<file path="config.mk">
export PLATFORM = ihp-sg13g2
export DESIGN_NAME = uart_mmio
export DESIGN_NICKNAME = d
export VERILOG_FILES = /design/src/rtl/uart_pkg.sv /design/src/rtl/uart_rx.sv /design/src/rtl/uart_mmio.sv
export SDC_FILE = /design/constraint.sdc
export NUM_CORES = 1
export LEC_CHECK = 0
export BUFFER_PORTS_ARGS = -buffer_cell sg13g2_buf_2
export CORE_UTILIZATION = 50
export DETAILED_ROUTE_END_ITERATION = 8
export HOLD_SLACK_MARGIN = 0.12
export PLACE_DENSITY = 0.83
export RECOVER_POWER = 50
export SLEW_MARGIN = 40
export SYNTH_ARGS = -nofsm -noshare
export SYNTH_HDL_FRONTEND = slang
export SYNTH_SLANG_ARGS = --single-unit
</file>
<file path="constraint.sdc">
create_clock -name clk -period 4.1 [get_ports clk]
set_input_delay 0.205 -clock clk [delete_from_list [all_inputs] [get_ports clk]]
set_output_delay 0.205 -clock clk [all_outputs]
set_load 0.1 [all_outputs]
</file>
<file path="src/rtl/uart_pkg.sv">
// uart_pkg: shared register offsets, status bit positions and FSM state
// encodings for the memory-mapped UART.
package uart_pkg;

    localparam logic [1:0] REG_DATA   = 2'd0;
    localparam logic [1:0] REG_STATUS = 2'd1;

    localparam int ST_TX_BUSY   = 0;
    localparam int ST_RX_VALID  = 1;
    localparam int ST_OVERRUN   = 2;
    localparam int ST_FRAME_ERR = 3;

    typedef enum logic [1:0] {
        TX_IDLE,
        TX_START,
        TX_DATA,
        TX_STOP
    } tx_state_t;

    typedef enum logic [1:0] {
        RX_IDLE,
        RX_START,
        RX_DATA,
        RX_STOP
    } rx_state_t;

endpackage

</file>
<file path="src/rtl/uart_rx.sv">
// uart_rx: 8N1 receiver with two-flop synchroniser and mid-bit sampling.
// Ports: clk, reset_n, rx_in (async pin); byte_valid/frame_err are 1-cycle
// pulses, rx_byte holds the last assembled byte.
module uart_rx
    import uart_pkg::*;
#(
    parameter int CLKS_PER_BIT = 104,
    parameter int CNT_W        = 16
) (
    input  logic       clk,
    input  logic       reset_n,
    input  logic       rx_in,
    output logic       byte_valid,
    output logic [7:0] rx_byte,
    output logic       frame_err
);

    localparam logic [CNT_W-1:0] BIT_LAST  = CNT_W'(CLKS_PER_BIT - 1);
    localparam logic [CNT_W-1:0] HALF_LAST = CNT_W'(CLKS_PER_BIT / 2 - 1);

    logic             sync1_q, sync2_q, prev_q;
    rx_state_t        state_q, state_d;
    logic [CNT_W-1:0] cnt_q, cnt_d;
    logic [2:0]       bit_q, bit_d;
    logic [7:0]       shreg_q, shreg_d;
    logic             valid_q, valid_d;
    logic             ferr_q, ferr_d;
    logic             tick;

    assign tick = (cnt_q == '0);

    always_comb begin
        state_d = state_q;
        cnt_d   = cnt_q;
        bit_d   = bit_q;
        shreg_d = shreg_q;
        valid_d = 1'b0;
        ferr_d  = 1'b0;
        unique case (state_q)
            RX_IDLE: begin
                // prev_q high guarantees the line was idle before the edge,
                // so a low line after a bad stop bit cannot restart a frame.
                if (prev_q && !sync2_q) begin
                    state_d = RX_START;
                    cnt_d   = HALF_LAST;
                end
            end
            RX_START: begin
                if (tick) begin
                    if (sync2_q) begin
                        state_d = RX_IDLE;
                    end else begin
                        state_d = RX_DATA;
                        cnt_d   = BIT_LAST;
                        bit_d   = 3'd0;
                    end
                end else begin
                    cnt_d = cnt_q - 1'b1;
                end
            end
            RX_DATA: begin
                if (tick) begin
                    shreg_d = {sync2_q, shreg_q[7:1]};
                    cnt_d   = BIT_LAST;
                    if (bit_q == 3'd7) begin
                        state_d = RX_STOP;
                    end else begin
                        bit_d = bit_q + 3'd1;
                    end
                end else begin
                    cnt_d = cnt_q - 1'b1;
                end
            end
            RX_STOP: begin
                if (tick) begin
                    state_d = RX_IDLE;
                    valid_d = sync2_q;
                    ferr_d  = !sync2_q;
                end else begin
                    cnt_d = cnt_q - 1'b1;
                end
            end
            default: state_d = RX_IDLE;
        endcase
    end

    always_ff @(posedge clk) begin
        if (!reset_n) begin
            sync1_q <= 1'b1;
            sync2_q <= 1'b1;
            prev_q  <= 1'b1;
            state_q <= RX_IDLE;
            cnt_q   <= '0;
            bit_q   <= 3'd0;
            shreg_q <= 8'd0;
            valid_q <= 1'b0;
            ferr_q  <= 1'b0;
        end else begin
            sync1_q <= rx_in;
            sync2_q <= sync1_q;
            prev_q  <= sync2_q;
            state_q <= state_d;
            cnt_q   <= cnt_d;
            bit_q   <= bit_d;
            shreg_q <= shreg_d;
            valid_q <= valid_d;
            ferr_q  <= ferr_d;
        end
    end

    assign byte_valid = valid_q;
    assign frame_err  = ferr_q;
    assign rx_byte    = shreg_q;

endmodule

</file>
<file path="src/rtl/uart_mmio.sv">
// uart_mmio: polled 8N1 UART on the rv32 data bus (DATA and STATUS regs).
// Ports: clk/reset_n, bus sel/read/mask/address/value in, registered
// read_value_out (0 when unselected), uart_rx pin in, uart_tx pin out.
module uart_mmio
    import uart_pkg::*;
#(
    parameter int CLKS_PER_BIT = 104,
    parameter int CNT_W        = 16
) (
    input  logic        clk,
    input  logic        reset_n,
    input  logic        sel_in,
    input  logic        read_in,
    input  logic [3:0]  write_mask_in,
    input  logic [31:0] address_in,
    input  logic [31:0] write_value_in,
    output logic [31:0] read_value_out,
    input  logic        uart_rx,
    output logic        uart_tx
);

    localparam logic [CNT_W-1:0] BIT_LAST = CNT_W'(CLKS_PER_BIT - 1);

    logic [1:0] reg_sel;
    logic       wr_data, wr_status, rd_data;
    logic       unused_bus;

    assign reg_sel   = address_in[3:2];
    assign wr_data   = sel_in && write_mask_in[0] && (reg_sel == REG_DATA);
    assign wr_status = sel_in && write_mask_in[0] && (reg_sel == REG_STATUS);
    assign rd_data   = sel_in && read_in && (reg_sel == REG_DATA);
    assign unused_bus = ^{address_in[31:4], address_in[1:0],
                          write_value_in[31:8], write_mask_in[3:1]};

    logic       rx_byte_valid, rx_frame_err;
    logic [7:0] rx_byte;

    uart_rx #(
        .CLKS_PER_BIT (CLKS_PER_BIT),
        .CNT_W        (CNT_W)
    ) u_rx (
        .clk        (clk),
        .reset_n    (reset_n),
        .rx_in      (uart_rx),
        .byte_valid (rx_byte_valid),
        .rx_byte    (rx_byte),
        .frame_err  (rx_frame_err)
    );

    tx_state_t        tx_state_q, tx_state_d;
    logic [CNT_W-1:0] tx_cnt_q, tx_cnt_d;
    logic [2:0]       tx_bit_q, tx_bit_d;
    logic [7:0]       tx_shreg_q, tx_shreg_d;
    logic             tx_q, tx_d;
    logic             tx_tick, tx_busy;

    assign tx_tick = (tx_cnt_q == '0);
    assign tx_busy = (tx_state_q != TX_IDLE);

    always_comb begin
        tx_state_d = tx_state_q;
        tx_cnt_d   = tx_cnt_q;
        tx_bit_d   = tx_bit_q;
        tx_shreg_d = tx_shreg_q;
        unique case (tx_state_q)
            TX_IDLE: begin
                if (wr_data) begin
                    tx_state_d = TX_START;
                    tx_cnt_d   = BIT_LAST;
                    tx_shreg_d = write_value_in[7:0];
                end
            end
            TX_START: begin
                if (tx_tick) begin
                    tx_state_d = TX_DATA;
                    tx_cnt_d   = BIT_LAST;
                    tx_bit_d   = 3'd0;
                end else begin
                    tx_cnt_d = tx_cnt_q - 1'b1;
                end
            end
            TX_DATA: begin
                if (tx_tick) begin
                    tx_cnt_d   = BIT_LAST;
                    tx_shreg_d = {1'b1, tx_shreg_q[7:1]};
                    if (tx_bit_q == 3'd7) begin
                        tx_state_d = TX_STOP;
                    end else begin
                        tx_bit_d = tx_bit_q + 3'd1;
                    end
                end else begin
                    tx_cnt_d = tx_cnt_q - 1'b1;
                end
            end
            TX_STOP: begin
                if (tx_tick) begin
                    tx_state_d = TX_IDLE;
                end else begin
                    tx_cnt_d = tx_cnt_q - 1'b1;
                end
            end
            default: tx_state_d = TX_IDLE;
        endcase
        // Line level follows the next state so uart_tx is a clean flop.
        case (tx_state_d)
            TX_START: tx_d = 1'b0;
            TX_DATA:  tx_d = tx_shreg_d[0];
            default:  tx_d = 1'b1;
        endcase
    end

    logic        rx_valid_q, rx_valid_d;
    logic        overrun_q, overrun_d;
    logic        frame_err_q, frame_err_d;
    logic [7:0]  rx_data_q, rx_data_d;
    logic [31:0] rdata_q, rdata_d;
    logic [31:0] status_word;
    logic        accept;

    always_comb begin
        // A DATA read on the same edge frees the holding register.
        accept     = rx_byte_valid && (!rx_valid_q || rd_data);
        rx_valid_d = rx_valid_q;
        if (rd_data) rx_valid_d = 1'b0;
        if (accept)  rx_valid_d = 1'b1;
        rx_data_d = accept ? rx_byte : rx_data_q;

        overrun_d = overrun_q;
        if (wr_status && write_value_in[ST_OVERRUN]) overrun_d = 1'b0;
        if (rx_byte_valid && !accept) overrun_d = 1'b1;

        frame_err_d = frame_err_q;
        if (wr_status && write_value_in[ST_FRAME_ERR]) frame_err_d = 1'b0;
        if (rx_frame_err) frame_err_d = 1'b1;

        status_word               = '0;
        status_word[ST_TX_BUSY]   = tx_busy;
        status_word[ST_RX_VALID]  = rx_valid_q;
        status_word[ST_OVERRUN]   = overrun_q;
        status_word[ST_FRAME_ERR] = frame_err_q;

        rdata_d = '0;
        if (sel_in) begin
            case (reg_sel)
                REG_DATA:   rdata_d = {24'd0, rx_data_q};
                REG_STATUS: rdata_d = status_word;
                default:    rdata_d = '0;
            endcase
        end
    end

    always_ff @(posedge clk) begin
        if (!reset_n) begin
            tx_state_q  <= TX_IDLE;
            tx_cnt_q    <= '0;
            tx_bit_q    <= 3'd0;
            tx_shreg_q  <= 8'd0;
            tx_q        <= 1'b1;
            rx_valid_q  <= 1'b0;
            overrun_q   <= 1'b0;
            frame_err_q <= 1'b0;
            rx_data_q   <= 8'd0;
            rdata_q     <= '0;
        end else begin
            tx_state_q  <= tx_state_d;
            tx_cnt_q    <= tx_cnt_d;
            tx_bit_q    <= tx_bit_d;
            tx_shreg_q  <= tx_shreg_d;
            tx_q        <= tx_d;
            rx_valid_q  <= rx_valid_d;
            overrun_q   <= overrun_d;
            frame_err_q <= frame_err_d;
            rx_data_q   <= rx_data_d;
            rdata_q     <= rdata_d;
        end
    end

    assign uart_tx        = tx_q;
    assign read_value_out = rdata_q;

endmodule

</file>
## Word level (Yosys, flattened, before mapping)

Cells that the tools add are included.
Widths: inputs -> output; s select.

- Flip-flop bits (word level): 107
- Word-level logic and storage cells: 128
- Input port bits: 73
- Output and inout bits: 33

- $add $sub $neg: 4
- Reductions and logical operators: 36
- Eq/ne operators: 25
- Multiplexer cells: 43

Operators with widths:

| cell | number |
|---|---|
| $mux 16 | 8 |
| $pmux 16 s4 | 1 |
| $pmux 16 s3 | 1 |
| $logic_not 16->1 | 2 |
| $pmux 8 s2 | 2 |
| $sub 16x1->16 const B | 2 |
| $mux 2 | 11 |
| $mux 3 | 7 |
| $mux 8 | 2 |
| $ne 2x2->1 const B | 8 |
| $pmux 2 s4 | 2 |
| $reduce_bool 2->1 | 7 |
| $pmux 3 s2 | 2 |
| $eq 2x2->1 const B | 5 |
| $logic_and 1x1->1 | 10 |
| $ne 2x1->1 const B | 5 |
| $reduce_and 5->1 | 2 |
| $reduce_and 3->1 | 3 |
| $eq 2x1->1 const B | 4 |
| $add 3x1->3 const B | 2 |
| $eq 3x3->1 const B | 2 |
| $logic_not 2->1 | 3 |
| $mux 1 | 6 |
| $reduce_and 2->1 | 3 |
| 6 further kinds | 8 |

## Logic depth before layout (Yosys ltp)

- Depth after elaboration: 7
- Gate-level depth with buffers: 9
- Depth with buffers taken out: 6

## By module

Synthesis repeated with hierarchy kept, for this count alone.

- Cells, all modules: 496
- Area, all modules: 7995.5 um^2

Modules (own cells, without submodules):

| module | area an instance (um^2) | cells an instance | times used | sequential area each (um^2) |
|---|---|---|---|---|
| uart_mmio | 4564.7 | 276 | 1 | 2400.5 |
| uart_rx | 3430.8 | 220 | 1 | 1665.6 |

## Least setup slack after synthesis

No wires, ideal clock.

- Kind: reg-to-reg
- Start: register tx_cnt_q[0]
- End: register tx_cnt_q[15]
- Clock period less this slack: 1388 ps
- Stages on the path, launching flop included: 10
- Required time: 3982 ps
- Library setup time: 118 ps
- Data arrival time: 1270 ps
- Path slack: 2712 ps
- Buffers on the path: 3
- Path through: dfrbpq_1 > or3_1 > buf_2 > nor4_1 > nand4_1 > buf_1 > and2_1 > buf_1 > o21ai_1 > and3_1

- Cells in the longest elaborated chain, start to end: 3
- Elaborated cells on any way between the ends: 7
- Classes of those cells: 1 x add/sub; 1 x eq/ne; 3 x mux; 2 x reduce/logical

RTL lines:

| element | RTL line | source |
|---|---|---|
| start: declaration | uart_mmio.sv:51 | `logic [CNT_W-1:0] tx_cnt_q, tx_cnt_d;` |
| start signal: assignment | uart_mmio.sv:166 | `tx_cnt_q <= tx_cnt_d;` |
| $sub 16x1->16 or $logic_not 16->1 (tied branches) | -- |  |
| $mux 16, or another cell as far along | uart_mmio.sv:74, uart_mmio.sv:83 |  |
| $pmux 16 s3 or $reduce_and 2->1 (tied branches) | -- |  |

Parallel ways exist; a longest one is shown, timed or not. The select of a mux whose other input is x is not followed.
A chain may end at the register's enable or synchronous reset.

## Worst setup path in the final report

- Start: register u_rx.cnt_q[0]
- End: register u_rx.cnt_q[4]

- Cells in the longest elaborated chain, start to end: 3
- Elaborated cells on any way between the ends: 9
- Classes of those cells: 1 x add/sub; 2 x eq/ne; 4 x mux; 2 x reduce/logical

RTL lines:

| element | RTL line | source |
|---|---|---|
| start: declaration | uart_rx.sv:23 | `logic [CNT_W-1:0] cnt_q, cnt_d;` |
| start signal: assignment | uart_rx.sv:103 | `cnt_q <= cnt_d;` |
| $sub 16x1->16 or $logic_not 16->1 (tied branches) | -- |  |
| $mux 16, or another cell as far along | uart_rx.sv:75 | `if (tick) begin` |
| $pmux 16 s4 or $reduce_and 3->1 (tied branches) | -- |  |

Parallel ways exist; a longest one is shown, timed or not. The select of a mux whose other input is x is not followed.

==> flow_summary.toml <==
[status]
status = "finished with violations"
violations = "fanout limit"

[timing]
period_minus_slack_ps = 2090
fmax_mhz = 478
clock_skew_ps = 5.23
tightestPinTransition_ps = 595
rsz0062_at_grt = "false"
drv_fanout = 1
setup_tns_ps = 0
max_slew_margin_pct = 76.3
drv_slew = 0
holdWs_ps = 146
hold_viol_final = 0
setup_viol = 0
layout_setup_ws_ps = 2010
period_share_pct = 51.0

[die]
io_pins = 106
num_rows = 32
coreArea_mm2 = 0.0151
die_w_um = 160
die_height_um = 160
start_util_pct = 52.1
tap_cells = 0
dieArea_mm2 = 0.0257

[hold_path]
min_path_type = "primary input to flop"
worstHoldPathCells = 4
holdPathEnd = "read_value_out[0]"
hp-start = "address_in[2]"

[drt]
wl_per_cell_um = 20.3
vias = 3683
ant_nets = 0
wirelength_mm = 12.8
drt_first_pass_iters = 4
drc = 0
initialDrtViolationCount = 208
viasPerCell = 5.83

[synthesis]
ys_seq_area_share_pct = 51.7
ys_top_cells_by_area = "dfrbpq_1, a21oi_1, o21ai_1"
synth_most_common_cell = "dfrbpq_1"
netlist_area_mm2 = 0.00787
ys.flop_type = "dfrbpq_1"
synth_area_leader_cell = "dfrbpq_1"
syn_area_per_cell_um2 = 15.9
synth_warnings = 1
ys_ff_latch = 83
synth_commonest_cells = "dfrbpq_1, a21oi_1, buf_1"
yosysTopAreaCellShare_pct = 51.7
ys_types = 34
synthCells = 495

[placement]
placed_cells = 594
dp_hpwl_mm = 9.86
place_ws_ps = 2370
io_buffers = 24
place.gp.congestion = 0.543

[worst_setup_path]
crit_type = "flop to flop"
reg2reg_depth = 7
crit_arrival_ps = 2290
ff2ff_setup_slack_ps = 2010
start_kind = "flop"
critPathCaptureType = "flop"
r2r-start = "u_rx.cnt_q[0]"
cp.required_ps = 4300
reg2reg_to = "u_rx.cnt_q[4]"
critPathMaxFanout = 8

[finish]
seq_area_mm2 = 0.00407
utilization_pct = 60.5
drive_above_1_share_pct = 5.54
fillCellCount = 769
n_antenna_cell = 0
final_cells = 632
layout-area-overhead-vs-synth_pct = 16.0
multi_input_area_mm2 = 0.00323
nNetsFinal = 694

[power]
p_per_area_mw_per_mm2 = 216
ir_drop_uv = 7850
leakage_nw = 421

[clocking]
htreeDepth = 4
clock_path_buffers = 2
cts_tree = "built"
clock_latency_ps = 330
cts_buffers = 17
cts_root_buf = "buf_4"
cts_sinks = 83
path_clk_slew_ps = 40
cts_hold_buf = 8
cts_resized = 0
cts_setup_buffers = 0

[grt]
grt_overflow = 0
grt_first_pass_wirelength_mm = 21.4
antenna_found_initial = 0
grt_usage_pct = 6.97
grt_pass1_vias = 3594
grt_max_degree = 17

[run]
cap_violations = 0
==> per-stage QoR <==
step	power [mW]	area [um2]
2_1_floorplan	1.43	8630
3_3_place_gp	1.45	8580
3_5_place_dp	1.46	8580
4_1_cts	1.99	9180
5_1_grt	2.06	9130
6_report	1.98	9130
==> cells in the final DEF, fill, tap and decap left out, types with 4 or more instances in the layout <==
| cell | count |
|---|---|
| nor3_1 | 22 |
| buf_2 | 14 |
| nor2b_1 | 8 |
| dfrbpq_1 | 83 |
| or3_1 | 4 |
| mux2_1 | 9 |
| nand2b_1 | 14 |
| dlygate4sd3_1 | 8 |
| a221oi_1 | 5 |
| buf_8 | 16 |
| nand3_1 | 11 |
| a22oi_1 | 21 |
| and2_1 | 21 |
| a21oi_1 | 54 |
| nand4_1 | 8 |
| or2_1 | 5 |
| nand2_1 | 44 |
| inv_1 | 32 |
| tielo | 24 |
| or4_1 | 5 |
| tiehi | 83 |
| buf_1 | 33 |
| o21ai_1 | 44 |
| nand3b_1 | 5 |
| a21o_1 | 6 |
| nor2_1 | 36 |
| nor4_1 | 6 |
==> power breakdown <==
group          switching [mW]  internal, mW  total [mW]
clock network           0.212         0.304       0.516
registers              0.0196          1.13        1.15
logic                   0.224        0.0854       0.310
total                   0.455          1.52        1.98
==> critical path: stages, from the launching register on <==
cell	delay, ps
dfrbpq_1	220
nor4_1	520
nand4_1	390
nor2_1	240
buf_1	200
nand3_1	180
and4_1	150
nor3_2	60
==> flip-flops by register name (all words and copies together), names as in the netlist, 2 cells and up <==
| signal | flops |
|---|---|
| u_rx.state_q | 2 |
| u_rx.bit_q | 3 |
| tx_shreg_q | 8 |
| tx_state_q | 2 |
| rx_data_q | 8 |
| u_rx.rx_byte | 8 |
| u_rx.cnt_q | 16 |
| tx_bit_q | 3 |
| tx_cnt_q | 16 |
| read_value_out | 8 |
==> cell type report <==
class	count	area share [%]
multi-input cells	338	35.3
tie cells	107	8.50
clock buffers	17	4.29
clock inverters	13	0.775
repair buffers	55	5.44
inverters	19	1.13
flip-flops and latches	83	44.5
==> logic make-up (layout without fill, tap and decap cells) <==
kind of cell           Yosys count  count (layout)  share of synthesized area (%)
XOR/XNOR                         1               1                          0.184
other                            2             107                          0.184
multiplexers                     9               9                           2.07
flip-flops                      83              83                           51.7
buffers and inverters           72             104                           6.85
AO/OA/AOI/OAI                  131             131                           16.3
AND/OR/NAND/NOR                197             197                           22.8
==> how the worst max path moves through the flow <==
stage | slack (ps) | startpoint | to | cells after the start
6_report | 2010 | u_rx.cnt_q[0] | u_rx.cnt_q[4] | 7
5_1_grt | 1850 | u_rx.cnt_q[0] | u_rx.cnt_q[4] | 7
4_1_cts | 2350 | tx_cnt_q[0] | tx_cnt_q[10] | 6
3_5_place_dp | 2370 | tx_cnt_q[0] | tx_cnt_q[10] | 6
3_3_place_gp | 2420 | tx_cnt_q[0] | tx_cnt_q[10] | 6
2_1_floorplan | 2710 | tx_cnt_q[0] | tx_cnt_q[15] | 9
==> routing by layer <==
layer / GRT usage (%) / routed length [um] / up-vias
Metal5: 0 / 3 / -
Metal2: 18.6 / 7030 / 1615
Metal1: - / - / 1930
Metal4: 0.105 / 632 / 2
Metal3: 10.2 / 5160 / 136
Power figures use the tool's default switching activity.
